File: config.mk
export PLATFORM = asap7
export DESIGN_NAME = v_sync_generator
export DESIGN_NICKNAME = d
export VERILOG_FILES = /design/src/rtl/vga_timing_pkg.sv /design/src/rtl/v_line_counter.sv /design/src/rtl/v_sync_generator.sv
export SDC_FILE = /design/constraint.sdc
export NUM_CORES = 1
export LEC_CHECK = 0
export BUFFER_PORTS_ARGS = -buffer_cell BUFx3_ASAP7_75t_R
export CAP_MARGIN = 20
export CELL_PAD_IN_SITES_DETAIL_PLACEMENT = 0
export CELL_PAD_IN_SITES_GLOBAL_PLACEMENT = 1
export CORE_MARGIN = 1
export CORE_UTILIZATION = 44
export CORNER = BC
export DETAILED_ROUTE_END_ITERATION = 10
export GPL_TIMING_DRIVEN = 1
export PLACE_DENSITY_LB_ADDON = 0.08
export SETUP_SLACK_MARGIN = 30.0
export SYNTH_ARGS = -nofsm -noshare
export SYNTH_HDL_FRONTEND = slang
export SYNTH_SLANG_ARGS = --single-unit
File: constraint.sdc
# times in ps, capacitances in fF
create_clock -name control_clock -period 281 [get_ports control_clock]
set_input_delay 28.1 -clock control_clock [delete_from_list [all_inputs] [get_ports control_clock]]
set_output_delay 28.1 -clock control_clock [all_outputs]
set_load 1 [all_outputs]
File: src/rtl/vga_timing_pkg.sv
// rtl/vga_timing_pkg.sv - shared vertical timing types and 1024x768@60 constants
// Contents: v_state_t enum, vertical span defaults, derived total and sync
// start/end lines, and a helper that maps a line index to its vertical region.
package vga_timing_pkg;

    typedef enum logic [1:0] {
        ACTIVE = 2'd0,
        FRONT  = 2'd1,
        SYNC   = 2'd2,
        BACK   = 2'd3
    } v_state_t;

    localparam int V_ACTIVE_DEF      = 768;
    localparam int V_FRONT_PORCH_DEF = 3;
    localparam int V_SYNC_WIDTH_DEF  = 6;
    localparam int V_BACK_PORCH_DEF  = 29;
    localparam bit V_SYNC_POL_DEF    = 1'b0;
    localparam int COUNTER_WIDTH_DEF = 11;

    localparam int V_TOTAL_DEF      = V_ACTIVE_DEF + V_FRONT_PORCH_DEF
                                    + V_SYNC_WIDTH_DEF + V_BACK_PORCH_DEF;
    localparam int V_SYNC_START_DEF = V_ACTIVE_DEF + V_FRONT_PORCH_DEF;
    localparam int V_SYNC_END_DEF   = V_SYNC_START_DEF + V_SYNC_WIDTH_DEF;

    // Region is a pure function of the line index, so a zero-length span is
    // never selected and the FSM passes through it within the same edge.
    function automatic v_state_t v_region(input int line, input int active,
                                          input int sync_start, input int sync_end);
        v_state_t r;
        if (line < active)
            r = ACTIVE;
        else if (line < sync_start)
            r = FRONT;
        else if (line < sync_end)
            r = SYNC;
        else
            r = BACK;
        return r;
    endfunction

endpackage

File: src/rtl/v_line_counter.sv
// rtl/v_line_counter.sv - enable/strobe-qualified line counter with wrap flag
// Ports: clk, rst_n (async active-low), enable, strobe in; count (registered),
// next_count (value after the next counted strobe), step (counted strobe this
// cycle), wrap (counted strobe on the last line) out.
module v_line_counter #(
    parameter int WIDTH = 11,
    parameter int TOTAL = 806
) (
    input  logic             clk,
    input  logic             rst_n,
    input  logic             enable,
    input  logic             strobe,
    output logic [WIDTH-1:0] count,
    output logic [WIDTH-1:0] next_count,
    output logic             step,
    output logic             wrap
);

    logic at_last;

    always_comb begin
        at_last    = (count == WIDTH'(TOTAL - 1));
        step       = enable & strobe;
        wrap       = step & at_last;
        next_count = at_last ? '0 : count + WIDTH'(1);
    end

    always_ff @(posedge clk or negedge rst_n) begin
        if (!rst_n)
            count <= '0;
        else if (step)
            count <= next_count;
    end

    a_count_in_range: assert property (@(posedge clk) disable iff (!rst_n)
        count <= WIDTH'(TOTAL - 1));

endmodule

File: src/rtl/v_sync_generator.sv
// rtl/v_sync_generator.sv - vertical timing stage driven by the H-stage line_end strobe
// Ports: control_clock, control_reset_n (async active-low), enable, line_end in;
// line_count, v_sync, v_active, frame_start, frame_end out.
// FRAME_COUNTER_EN: when defined adds frame_count[7:0], incremented on each frame_start.
module v_sync_generator
    import vga_timing_pkg::*;
#(
    parameter int V_ACTIVE      = V_ACTIVE_DEF,
    parameter int V_FRONT_PORCH = V_FRONT_PORCH_DEF,
    parameter int V_SYNC_WIDTH  = V_SYNC_WIDTH_DEF,
    parameter int V_BACK_PORCH  = V_BACK_PORCH_DEF,
    parameter bit V_SYNC_POL    = V_SYNC_POL_DEF,
    parameter int COUNTER_WIDTH = COUNTER_WIDTH_DEF
) (
    input  logic                     control_clock,
    input  logic                     control_reset_n,
    input  logic                     enable,
    input  logic                     line_end,
    output logic [COUNTER_WIDTH-1:0] line_count,
    output logic                     v_sync,
    output logic                     v_active,
    output logic                     frame_start,
`ifdef FRAME_COUNTER_EN
    output logic                     frame_end,
    output logic [7:0]               frame_count
`else
    output logic                     frame_end
`endif
);

    localparam int V_TOTAL      = V_ACTIVE + V_FRONT_PORCH + V_SYNC_WIDTH + V_BACK_PORCH;
    localparam int V_SYNC_START = V_ACTIVE + V_FRONT_PORCH;
    localparam int V_SYNC_END   = V_SYNC_START + V_SYNC_WIDTH;

    logic [COUNTER_WIDTH-1:0] next_count;
    logic                     step;
    logic                     wrap;
    v_state_t                 state;
    v_state_t                 next_state;

    v_line_counter #(
        .WIDTH (COUNTER_WIDTH),
        .TOTAL (V_TOTAL)
    ) u_line_counter (
        .clk        (control_clock),
        .rst_n      (control_reset_n),
        .enable     (enable),
        .strobe     (line_end),
        .count      (line_count),
        .next_count (next_count),
        .step       (step),
        .wrap       (wrap)
    );

    always_comb begin
        next_state = v_region(int'(next_count), V_ACTIVE, V_SYNC_START, V_SYNC_END);
    end

    // Pulses clear on every edge that is not a counted strobe, so they stay
    // single-cycle even when line_end is held or enable drops right after.
    always_ff @(posedge control_clock or negedge control_reset_n) begin
        if (!control_reset_n) begin
            state       <= ACTIVE;
            v_active    <= 1'b1;
            v_sync      <= ~V_SYNC_POL;
            frame_start <= 1'b0;
            frame_end   <= 1'b0;
        end else begin
            frame_start <= 1'b0;
            frame_end   <= 1'b0;
            if (step) begin
                state       <= next_state;
                v_active    <= (next_state == ACTIVE);
                v_sync      <= (next_state == SYNC) ? V_SYNC_POL : ~V_SYNC_POL;
                frame_end   <= (state == ACTIVE) && (next_state != ACTIVE);
                frame_start <= wrap;
            end
        end
    end

`ifdef FRAME_COUNTER_EN
    always_ff @(posedge control_clock or negedge control_reset_n) begin
        if (!control_reset_n)
            frame_count <= 8'd0;
        else if (wrap)
            frame_count <= frame_count + 8'd1;
    end
`endif

endmodule
-- Yosys cells after proc, flatten, opt, wreduce, memory -nomap -nowiden
Index checks and enable logic that the tools add are counted.
- add/subtract/negate cells: 1
- $lt $le $gt $ge: 3
- eq/ne operators: 2
- multiplexer cells: 7
- bitwise operators: 2
- reduce and logical (&&, ||, !) cells: 4
- operators with widths (operator ; count):
    $lt 11x10->1 const B ; 3
    $add 11x1->11 const B ; 1
    $eq 11x10->1 const B ; 1
    $mux 11 ; 1
    $logic_not 2->1 ; 2
    $mux 1 ; 4
    $mux 2 ; 2
    $and 1x1->1 ; 2
    $eq 2x2->1 const B ; 1
    $reduce_bool 2->1 ; 1
    $logic_and 1x1->1 ; 1
- register bits: 17
- bits of input ports: 4
- output and inout bits: 15
- logic and storage cells: 25

-- Logic depth before layout (Yosys ltp)
Gate-level depths: netlist (run 1).
- word-level depth: 9
- depth in mapped cells: 7
- mapped depth without buffers: 6

-- By module
Synthesis (run 1) repeated with hierarchy kept, for this count alone.
- cell total of the unflattened synthesis: 122
- area, all modules: 17.073 um^2
- modules (own cells, without submodules) (module ; instances ; cells each ; area an instance (um^2) ; seq. area each (um^2)):
    v_line_counter ; 1 ; 88 ; 11.868 ; 4.170
    v_sync_generator ; 1 ; 34 ; 5.205 ; 2.274

-- Least setup slack after synthesis (run 1)
OpenSTA, ideal clock, no wires.
- path type: register to register
- start: register u_line_counter.count[0]
- end: register state[0]
- setup time: 5.3 ps
- arrival: 214.0 ps
- required time: 275.7 ps
- slack: 61.8 ps
- cell stages (with the launch flop): 8
- path buffers: 1
- period minus slack after synthesis: 219.2 ps
- path through: DFFASRHQNx1 > BUFx6f > OR5x2 > OR2x6 > OA21x2 > OR3x1 > OR4x1 > AO22x2
- longest elaborated chain between the ends: 6
- elaborated cells on any way between the ends: 9
- classes of those cells: add/sub (1); order compare (3); eq/ne (1); mux (4)
- ends and longest elaborated chain (item ; RTL line ; source):
    start: declaration ; v_line_counter.sv:13 ; output logic [WIDTH-1:0] count,
    start signal: assignment ; v_line_counter.sv:32 ; count <= next_count;
    $add 11x1->11 or $eq 11x10->1 (tied branches) ; v_line_counter.sv:25, v_line_counter.sv:22 ;
    $mux 11 (*) ; v_line_counter.sv:25 ; next_count = at_last ? '0 : count + WIDTH'(1);
    $lt 11x10->1 ; vga_timing_pkg.sv:34 ; else if (line < sync_end)
    $mux 1 ; vga_timing_pkg.sv:34 ;
    $mux 2 ; vga_timing_pkg.sv:32 ; else if (line < sync_start)
    $mux 2 (*) ; vga_timing_pkg.sv:30 ; if (line < active)
    end signal: assignment ; v_sync_generator.sv:72 ; state <= next_state;
    end: declaration ; v_sync_generator.sv:38 ; v_state_t state;
Mark *: on every way between the ends. The rest lies on a longest branch, timed or not.
A chain may end at the register's enable or synchronous reset.

-- Final worst setup path (run 1)
Same ends and word-level chain as after synthesis.

==> results of run 1 <==
==> worst paths after layout <==
kind	from	end	slack, ps	depth (start not counted)
hold / removal	control_reset_n	u_line_counter.count[9]	5	2
setup reg to reg	u_line_counter.count[0]	state[0]	48	6
max in group asynchronous	control_reset_n	v_sync	248	2
min in group control_clock	line_end	u_line_counter.count[0]	27	3
setup / recovery	u_line_counter.count[0]	state[0]	48	6
hold reg to reg	state[1]	state[1]	38	1
==> cells in the final DEF (no fill, tap or decap), types with 2 or more instances in the layout <==
cell type,n
BUFx3,19
OR3x1,10
OR4x2,3
XNOR2x2,6
DFFASRHQNx1,17
OR4x1,2
AND2x2,2
AND3x1,3
TIEHIx1,17
INVx2,2
OR2x2,3
OA21x2,6
NOR2x1,3
AOI21x1,4
AO21x1,7
OAI21x1,3
NAND2x1,6
INVx1,15
BUFx2,5
==> cells by family after synthesis <==
group | share of synthesized area, %
AOI/OAI and AO/OA | 17.5
xor gates and xnor gates | 6.35
buffers and inverters | 8.94
DFF | 42.5
other | 0.288
and+or+nand+nor | 24.4
==> worst max-delay path: cells and delay by family (launching register included) <==
family | cells | cell delay, ps
AND/OR/NAND/NOR | 4 | 131
AO/OA/AOI/OAI | 2 | 36
flip-flops | 1 | 61
==> metal layers <==
layer	share of wire, %	vias up	global-route usage [%]
M7	0	-	0
M6	0	0	0
M5	3.9	0	1.87
M4	6.2	16	1.74
M3	48	46	10.9
M2	41	555	13.3
M1	-	415	-
==> state kept, by name, summed over array words and instances (netlist names) <==
name                  cells
v_sync                    1
frame_end                 1
state                     2
frame_start               1
u_line_counter.count     11
v_active                  1
==> area by class of cell <==
type                            instances  area [sq um]
Tap cell                               42          1.22
Timing Repair Buffer                   20          1.74
Clock buffer                            4         0.292
Multi-Input combinational cell         68          7.32
Fill cell                             202          14.5
Tie cell                               17         0.744
Inverter                               17         0.773
Sequential cell                        17          6.44
==> per-stage QoR <==
stage	util [%]	setup WS, ps	std cells
2_1_floorplan	-	61.8	125
3_3_place_gp	54.9	54.1	180
3_5_place_dp	54.9	50.8	180
4_1_cts	56.0	48.2	185
5_1_grt	56.0	42.4	185
6_report	56.0	47.8	185
==> power by group <==
| part | internal, W | total, W | leakage (nW) | switching, W |
|---|---|---|---|---|
| Sequential | 0.000115 | 0.000154 | 1.98 | 0.0000393 |
| Combinational | 0.0000957 | 0.000167 | 7.64 | 0.0000712 |
| Clock | 0.0000190 | 0.0000472 | 0.174 | 0.0000282 |
| Total | 0.000230 | 0.000368 | 9.80 | 0.000139 |
==> summary.txt, run 1 <==
Synth
  – Post-synth top area cell: DFFASRHQNx1
  – Mapped cell area: 15.2 sq um
  – Ys flop type: DFFASRHQNx1
  – Netlist cell types: 31
  – Synth area leaders: DFFASRHQNx1 43%, XNOR2x2 6.3%, OR3x1 5.8%, INVx1 4.3%, AO21x1 4.0%
  – Mapped Cells: 109
  – Register area share after synthesis: 42.5%
  – Synth top cells by count: 17 x DFFASRHQNx1, 15 x INVx1, 10 x OR3x1
  – Synth Warn #: 1
  – Post-synth top area share: 42.5%
  – Syn Area/Cell: 0.139 sq um
  – Top-count cell post-synth: DFFASRHQNx1
  – Post-synth ARST share: 100%
  – Yosys reg bits: 17

Worst setup path
  – Highest-delay cell along the critical path: DFFASRHQNx1
  – Crit-path cells: OR5x2 -> OR2x6 -> OA21x2 -> OR3x1 -> OR4x1 -> AO22x2
  – Worst-path fanout max: 8
  – Max stage delay on crit path: 61 ps
  – WP data arrival: 263 ps
  – Setup CP Type: reg -> reg
  – Worst Path Required: 311 ps
  – Nature of the critical path endpoint: register
  – CP startpoint kind: register

Route
  – M2 wire length: 106 microns
  – Via count: 1032
  – First DRT Iteration DRCs: 25
  – M3 routed WL: 123 microns
  – Via density: 5.58
  – Final wirelength: 257 microns
  – M4 Wirelength: 16 microns
  – Wire per inst: 1.39 microns
  – DR pass1 iterations: 2
  – # DRC: 0
  – Antenna-violating nets left: 0

Layout
  – Share of cells above drive strength 1: 35.7%
  – Area growth syn-to-layout: 22.2%
  – Post-route cell area: 18.5 sq um
  – Final net count: 148
  – ANT cells: 0

Power
  – Max VDD drop: 12.4 mV
  – Leak: 9.80 nW
  – Tot Pwr: 0.000368 W
  – Pwr per Cell Area: 19900 nW/um^2

Clock tree
  – Root Driver: BUFx2
  – Worst-Skew Late Latency: 32 ps
  – CTS tree: done
  – Clock-pin slew on the worst setup and hold paths: 22 ps
  – Post-CTS sizing: 0
  – Htree depth: 1
  – Clock tree buffer depth: 2
  – CTS sink cnt: 17
  – # Post-CTS Setup Buffers: 0
  – Num CTS Buffers: 3
  – # hold bufs at CTS: 1

STA
  – Post-layout min period: 233 ps
  – WHS: 4.63 ps
  – # setup viols final: 0
  – Slew of the pin with the lowest slew margin: 129 ps
  – Crit share post-route: 83.0%
  – Skew final: 2.41 ps
  – Slew Viols, Final: 0
  – Rel. slew slack: 59.7%
  – Final number of hold-violating endpoints: 0
  – RSZ-0062 raised after global routing: false
  – Setup TNS: 0 ps
  – Fmax: 4290 MHz

Global route
  – Remaining global-route overflow: 0
  – Largest net degree at the start of global routing: 21
  – First-pass GRT wire length: 439 microns
  – GR Util All Layers: 5.65%
  – Number of global-route vias before repair: 989

Placement
  – GPL Wtd Cong: 0.465
  – Area after DPL: 18.2 sq um
  – Detail Placement HPWL: 199 microns
  – Port Buffers: 18

Job
  – Max_cap viols: 0

Floorplanning
  – Core area: 33.1 sq um
  – Initial core utilization: 45.9%
  – I/O pin count: 19
  – Std-Cell Rows: 21
  – DIE HEIGHT: 7.87 microns
  – Die area: 61.9 sq um
  – Die X: 7.87 microns

Hold path
  – Hold Crit Class: in -> async

Status
  – Status: finished clean
Power figures use the tool's default switching activity.
==> run 2, diff against run 1 <==
--- a/config.mk
+++ b/config.mk
@@ -10,7 +10,7 @@
 export CELL_PAD_IN_SITES_DETAIL_PLACEMENT = 0
 export CELL_PAD_IN_SITES_GLOBAL_PLACEMENT = 1
 export CORE_MARGIN = 1
-export CORE_UTILIZATION = 44
+export CORE_UTILIZATION = 40
 export CORNER = BC
 export DETAILED_ROUTE_END_ITERATION = 10
 export GPL_TIMING_DRIVEN = 1
==> constraint.sdc (replaced) <==
# times in ps, capacitances in fF
create_clock -name control_clock -period 210 [get_ports control_clock]
set_input_delay 21 -clock control_clock [delete_from_list [all_inputs] [get_ports control_clock]]
set_output_delay 21 -clock control_clock [all_outputs]
set_load 1 [all_outputs]
==> run 2 against run 1 <==
Worst hold slack better by 6.3 ps. Worst setup slack worse by 46 ps. Via count is 13% higher. Register-to-register slack worse by 46 ps. Maximum frequency is 12% higher. Highest routed layer unchanged. Global-route usage is 0.44 points higher. Clock skew is 0.12 ps lower.
==> summary.txt, run 2 (synthesis results as in run 1) <==
Layout
  – Most frequent cells in the layout: 34 x BUFx3, 17 x DFFASRHQNx1, 17 x TIEHIx1, 15 x INVx1, 10 x OR3x1
  – Leading cell type in the layout, fill and taps excluded: BUFx3
  – Area growth syn-to-layout: 37.3%
  – Post-route non-filler standard cell count: 209 (+13%)
  – Util after Layout: 57.4% (+1.4 points)
  – ANT cells: 0 (unchanged)
  – Most flops, register: u_line_counter.count
  – Largest register FFs: 11 (unchanged)
  – Share of cells above drive strength 1: 44.8% (+9.2 points)
  – Top Registers: u_line_counter.count x11, state x2
  – Final net count: 170 (+15%)

Global route
  – Number of global-route vias before repair: 1119 (+13%)
  – Remaining global-route overflow: 0 (unchanged)
  – First-pass GRT wire length: 512 microns (+17%)
  – Largest net degree at the start of global routing: 16 (-24%)
  – GR Util All Layers: 6.09% (+0.44 points)

Clock tree
  – CTS sink cnt: 17 (unchanged)
  – Clock tree buffer depth: 2 (unchanged)
  – Root Driver: BUFx2
  – Num CTS Buffers: 3 (unchanged)
  – Worst-Skew Late Latency: 33 ps (about the same)
  – Htree depth: 1 (unchanged)
  – Clock-pin slew on the worst setup and hold paths: 22 ps (about the same)
  – CTS tree: done

Worst setup path
  – Worst Path Required: 240 ps (-70 ps)
  – WP data arrival: 239 ps (-24 ps)
  – Highest-delay cell along the critical path: DFFASRHQNx1
  – Worst-path fanout max: 4 (-4)
  – Register-to-Register Setup Slack: 1 ps (-46 ps)
  – R2R depth: 6 (unchanged)
  – Reg2reg end: state[0]
  – Max stage delay on crit path: 50 ps (-11 ps)
  – Setup CP Type: reg -> reg
  – Crit-path cells: OR5x2 -> OR2x6 -> OA21x2 -> OR3x1 -> OR4x1 -> AO22x2
  – CP startpoint kind: register
  – Nature of the critical path endpoint: register
  – R2r startpoint: u_line_counter.count[4]

Route
  – First DRT Iteration DRCs: 5 (-80%)
  – M3 routed WL: 149 microns (+21%)
  – # DRC: 0 (unchanged)
  – M2 wire length: 120 microns (+13%)
  – Final wirelength: 306 microns (+19%)
  – DR pass1 iterations: 3 (+1)
  – Via count: 1164 (+13%)
  – Via density: 5.57 (-0.16%)
  – Wire per inst: 1.46 microns (+5.4%)
  – M4 Wirelength: 27 microns (+69%)
  – Antenna-violating nets left: 0 (unchanged)

STA
  – Final number of hold-violating endpoints: 0 (unchanged)
  – Rel. slew slack: 82.3% (+23 points)
  – Post-layout min period: 209 ps (-24.5 ps)
  – # setup viols final: 0 (unchanged)
  – Crit share post-route: 99.4% (+16 points)
  – Fmax: 4790 MHz (+12%)
  – Slew Viols, Final: 0 (unchanged)
  – WHS: 10.9 ps (+6.29 ps)
  – Setup TNS: 0 ps (unchanged)
  – RSZ-0062 raised after global routing: true
  – Skew final: 2.30 ps (-0.116 ps)
  – Slew of the pin with the lowest slew margin: 56.5 ps (-72.6 ps)

Floorplanning
  – Std-Cell Rows: 22 (+4.8%)
  – I/O pin count: 19 (unchanged)
  – Core area: 36.2 sq um (+9.6%)
  – DIE HEIGHT: 8.16 microns (+3.6%)
  – Die X: 8.16 microns (+3.6%)
  – Initial core utilization: 41.8% (-4.0 points)
  – Die area: 66.5 sq um (+7.4%)

Hold path
  – Hold Crit Class: in -> async

Power
  – Leak: 12.4 nW (+27%)
  – Pwr per Cell Area: 26900 nW/um^2 (+35%)
  – Max VDD drop: 7.52 mV (-40%)

Placement
  – Detail Placement HPWL: 229 microns (+15%)
  – GPL Wtd Cong: 0.483 (+3.9%)
  – Placed instance count: 195 (+8.3%)
  – Port Buffers: 18 (unchanged)

Job
  – Max_cap viols: 0 (unchanged)

Status
  – Status: finished clean
## run 2: cell types whose count changed in the layout (fill, tap and decap cells not counted), sizes merged
cell / previous run / this run
BUF: 24 / 46
## run 2: worst max-delay path by stage
stage                            startpoint  cells after the start       end  slack [ps]
floorplan           u_line_counter.count[4]                      6  state[0]          -6
global placement    u_line_counter.count[4]                      6  state[0]          -5
detailed placement  u_line_counter.count[4]                      6  state[0]          -6
CTS                 u_line_counter.count[4]                      6  state[0]        -0.2
global route        u_line_counter.count[4]                      6  state[0]          -3
finish              u_line_counter.count[4]                      6  state[0]           1
## run 2: report_power, final
| group | internal, W | leakage, nW | total, W | switching, W |
|---|---|---|---|---|
| Clock | 0.0000255 | 0.174 | 0.0000643 | 0.0000388 |
| Combinational | 0.000178 | 10.3 | 0.000308 | 0.000129 |
| Sequential | 0.000154 | 1.98 | 0.000189 | 0.0000348 |
| Total | 0.000358 | 12.4 | 0.000561 | 0.000203 |
## run 2: worst max-delay path, delay by kind of cell (launching register included)
kind	cells	cell delay [ps]
flops	1	50
simple gates	4	119
compound gates	2	36
## run 2: per-stage QoR
stage	worst slack, ps	total power, W	area [sq um]
floorplan	-6.18	0.000381	15.9
global placement	-4.63	0.000482	19.5
detailed placement	-6.35	0.000481	19.5
CTS	-0.204	0.000558	20.5
global route	-2.53	0.000581	20.8
finish	1.36	0.000561	20.8
## run 2: timing repair
action | 4_1_cts | 5_1_grt
setup buffers | 3 | 3
hold buffers | 4 | 0
hold endpoints to repair | 17 | 0
resized for setup | 3 | 1
setup endpoints to repair | 10 | 10
pin swaps | 3 | 6
## run 2: routing by layer
layer	part of all wire [%]	global-route usage (%)
M5	2.9	2.40
M7	0	0
M3	49	11.8
M2	39	13.9
M4	8.8	1.86
M6	0	0
## run 2: area by class of cell
cell class                 instances  area, sq um
timing repair buffer              42         3.85
multi-input combinational         68         7.44
sequential                        17         6.44
tie                               17        0.744
fill                             216         15.4
inverter                          17        0.773
clock buffer                       4        0.292
tap                               44         1.28
==> run 3, diff against run 2 <==
--- a/config.mk
+++ b/config.mk
@@ -10,12 +10,15 @@
 export CELL_PAD_IN_SITES_DETAIL_PLACEMENT = 0
 export CELL_PAD_IN_SITES_GLOBAL_PLACEMENT = 1
 export CORE_MARGIN = 1
-export CORE_UTILIZATION = 40
+export CORE_UTILIZATION = 41
 export CORNER = BC
 export DETAILED_ROUTE_END_ITERATION = 10
 export GPL_TIMING_DRIVEN = 1
+export MAX_ROUTING_LAYER = M5
 export PLACE_DENSITY_LB_ADDON = 0.08
 export SETUP_SLACK_MARGIN = 30.0
 export SYNTH_ARGS = -nofsm -noshare
 export SYNTH_HDL_FRONTEND = slang
+export SYNTH_HIERARCHICAL = 1
+export SYNTH_MINIMUM_KEEP_SIZE = 0
 export SYNTH_SLANG_ARGS = --single-unit
==> run 3 against run 2 <==
Critical path depth is 1 higher. Maximum frequency is 12% lower. Worst setup slack worse by 28 ps. Sequential cell count stayed put. Die area is 7.4% higher. First-iteration DRC count grew to 4.8 times the previous value. Final cell count is 9.1% higher. The run now ends with setup timing unresolved. Synthesized cell count is 12% higher. Clock power is 45% higher. Highest routed layer unchanged. Cell area is 10% higher.
==> summary.txt, run 3 <==
Route
  – Via count: 1295 (+11%)
  – # DRC: 0 (unchanged)
  – DR pass1 iterations: 3 (unchanged)
  – First DRT Iteration DRCs: 24 (+19)
  – Via density: 5.68 (+2.0%)
  – Antenna-violating nets left: 0 (unchanged)
  – Wire per inst: 1.53 microns (+4.5%)
  – Final wirelength: 349 microns (+14%)

Layout
  – Most flops, register: u_line_counter/count
  – Register area: 6.44 sq um (unchanged)
  – Largest register FFs: 11 (unchanged)
  – Filler cell count: 220 (+1.9%)
  – ANT cells: 0 (unchanged)
  – Most frequent cells in the layout: 42 x BUFx3, 17 x DFFASRHQNx1, 17 x TIEHIx1, 16 x INVx1, 8 x AND2x2
  – Share of cells above drive strength 1: 46.7% (+1.9 points)
  – Multi-input combinational cell area: 9.27 sq um (+25%)
  – Area growth syn-to-layout: 34.6%
  – Top Registers: u_line_counter/count x11, state x2
  – Leading cell type in the layout, fill and taps excluded: BUFx3
  – Final net count: 187 (+10%)

Floorplanning
  – Die X: 8.45 microns (+3.6%)
  – Die area: 71.5 sq um (+7.4%)
  – I/O pin count: 19 (unchanged)
  – Initial core utilization: 42.8% (+0.95 points)
  – DIE HEIGHT: 8.45 microns (+3.6%)
  – Core area: 39.9 sq um (+10%)
  – Std-Cell Rows: 23 (+4.5%)

Clock tree
  – Clock-pin slew on the worst setup and hold paths: 24 ps (+3 ps)
  – CTS tree: done
  – Clock tree buffer depth: 2 (unchanged)
  – Worst-Skew Late Latency: 34 ps (about the same)
  – Htree depth: 1 (unchanged)
  – CTS sink cnt: 17 (unchanged)
  – Root Driver: BUFx2
  – Num CTS Buffers: 3 (unchanged)

Synth
  – Yosys reg bits: 17 (unchanged)
  – Synth area leaders: DFFASRHQNx1 38%, XNOR2x2 6.6%, AND2x2 4.6%, INVx1 4.4%, NAND2x1 3.6%
  – Post-synth ARST share: 100% (unchanged)
  – Xor/xnor cell area share of the yosys netlist: 7.60% (+1.3 points)
  – Adder-cell share of the synthesized area: 0% (unchanged)
  – Largest family of logic cells by synthesized area: simple AND/OR/NAND/NOR gates
  – Post-synth top area share: 37.7% (-4.8 points)
  – Ys flop type: DFFASRHQNx1
  – Register area share after synthesis: 37.7% (-4.8 points)
  – Netlist cell types: 34 (+9.7%)
  – Mapped Cells: 122 (+12%)
  – Synth top cells by count: 17 x DFFASRHQNx1, 17 x INVx1, 9 x AND2x2
  – Area share of and/or/nand/nor cells after synthesis: 27.1% (+2.6 points)
  – Post-synth top area cell: DFFASRHQNx1
  – Syn Area/Cell: 0.140 sq um (+0.60%)
  – Compound-Gate Fraction of Synth Area: 18.5% (+1.0 points)
  – Synth Warn #: 33 (+32)
  – Mapped cell area: 17.1 sq um (+13%)

Status
  – Status: complete, but fails checks
  – Failing checks: setup timing

Job
  – Max_cap viols: 0 (unchanged)

Placement
  – Detail Placement HPWL: 263 microns (+15%)
  – Port Buffers: 18 (unchanged)
  – Post-Place Setup Slack: -24.2 ps (-17.8 ps)
  – GPL Wtd Cong: 0.555 (+15%)

Worst setup path
  – Register-to-Register Setup Slack: -26 ps (-28 ps)
  – CP startpoint kind: register
  – Setup CP Type: reg -> reg
  – Delay-heaviest family, CP: simple AND/OR/NAND/NOR gates
  – WP data arrival: 260 ps (+21 ps)
  – Worst Path Required: 234 ps (-7 ps)
  – Crit-path cells: OR5x2 -> OR5x1 -> NOR2x1 -> XNOR2x2 -> AO21x2 -> NAND3x1 -> OA31x2
  – Nature of the critical path endpoint: register
  – Worst-path fanout max: 4 (unchanged)
  – Highest-delay cell along the critical path: DFFASRHQNx1
  – Buf/Inv on CP: 0 (unchanged)
  – Max stage delay on crit path: 46 ps (-4 ps)

Power
  – Max VDD drop: 7.15 mV (-5.0%)
  – Tot Pwr: 0.000610 W (+8.7%)
  – Pwr per Cell Area: 26500 nW/um^2 (-1.5%)
  – Leak: 14.3 nW (+15%)

Global route
  – First-pass GRT wire length: 547 microns (+6.8%)
  – Number of global-route vias before repair: 1240 (+11%)
  – Largest net degree at the start of global routing: 16 (unchanged)
  – GR Util All Layers: 8.33% (+2.2 points)
  – Remaining global-route overflow: 0 (unchanged)

STA
  – Skew final: 2.75 ps (+0.452 ps)
  – Fmax: 4230 MHz (-12%)
  – Crit share post-route: 113% (+13 points)
  – Slew of the pin with the lowest slew margin: 85.8 ps (+29.3 ps)
  – Post-layout min period: 236 ps (+27.6 ps)
  – # setup viols final: 5 (+5)
  – Worst setup margin: -26.3 ps (-27.6 ps)
  – Slew Viols, Final: 0 (unchanged)
  – RSZ-0062 raised after global routing: true
  – Final number of hold-violating endpoints: 0 (unchanged)
  – Rel. slew slack: 73.2% (-9.2 points)
  – Setup TNS: -101 ps (-101 ps)

Hold path
  – Hold Crit Class: in -> async
[run 3: power breakdown]
group          internal [W]  total (W)  switching [W]
Sequential         0.000141   0.000160      0.0000181
Combinational      0.000195   0.000357       0.000162
Clock             0.0000515  0.0000933      0.0000419
[run 3: final cells by class]
type / instances / area share (%)
Tie cell: 17 / 3.24
Inverter: 17 / 3.30
Timing Repair Buffer: 46 / 17.3
Clock buffer: 4 / 1.97
Tap cell: 46 / 5.84
Sequential cell: 17 / 28.0
Multi-Input combinational cell: 81 / 40.4
[run 3: worst paths after layout]
path,start,cells past startpoint,to
max reg2reg,u_line_counter/count[4],7,v_sync
min,control_reset_n,4,v_sync
max,u_line_counter/count[4],7,v_sync
min in group control_clock,line_end,4,u_line_counter/count[8]
max in group asynchronous,control_reset_n,5,u_line_counter/count[0]
min reg2reg,state[1],1,state[1]
[run 3: through the flow]
step           instance area (sq um)  instances  util, %  hold slack, ps
2_1_floorplan                   17.8        137        -           -4.79
3_3_place_gp                    21.9        217     55.0            24.7
3_5_place_dp                    21.9        217     55.0            24.6
4_1_cts                         23.0        228     57.5            8.55
5_1_grt                         23.0        228     57.6            8.50
6_report                        23.0        228     57.6            8.82
[run 3: cells by family (layout without fill, tap and decap cells)]
logic type / count (synthesis) / count (layout)
buffers and inverters: 23 / 67
AO/OA/AOI/OAI: 24 / 24
flip-flops: 17 / 17
other: 2 / 17
XOR/XNOR: 8 / 8
AND/OR/NAND/NOR: 48 / 49
[run 3: worst register-to-register path, delay by kind of cell (launching register included)]
kind / cells / stage delay, ps
simple gates: 4 / 105
compound gates: 2 / 47
flops: 1 / 46
xor+xnor: 1 / 29
[run 3: timing repair]
action	4_1_cts	5_1_grt
endpoints found under the setup margin	11	10
endpoints found under the hold margin	17	0
cloned	1	0
pin swaps	3	2
hold buffers	4	0
setup buffers	2	0
resized for setup	1	1
[run 3: routing by layer]
metal / part of all wire, % / track usage (%) / routed length, microns / vias up
M7: 0 / - / 0 / -
M6: 0 / - / 0 / 0
M5: 4.6 / 2.84 / 16 / 0
M4: 5.7 / 1.38 / 20 / 20
M3: 53 / 14.3 / 185 / 60
M2: 36 / 12.4 / 126 / 700
M1: - / - / - / 515
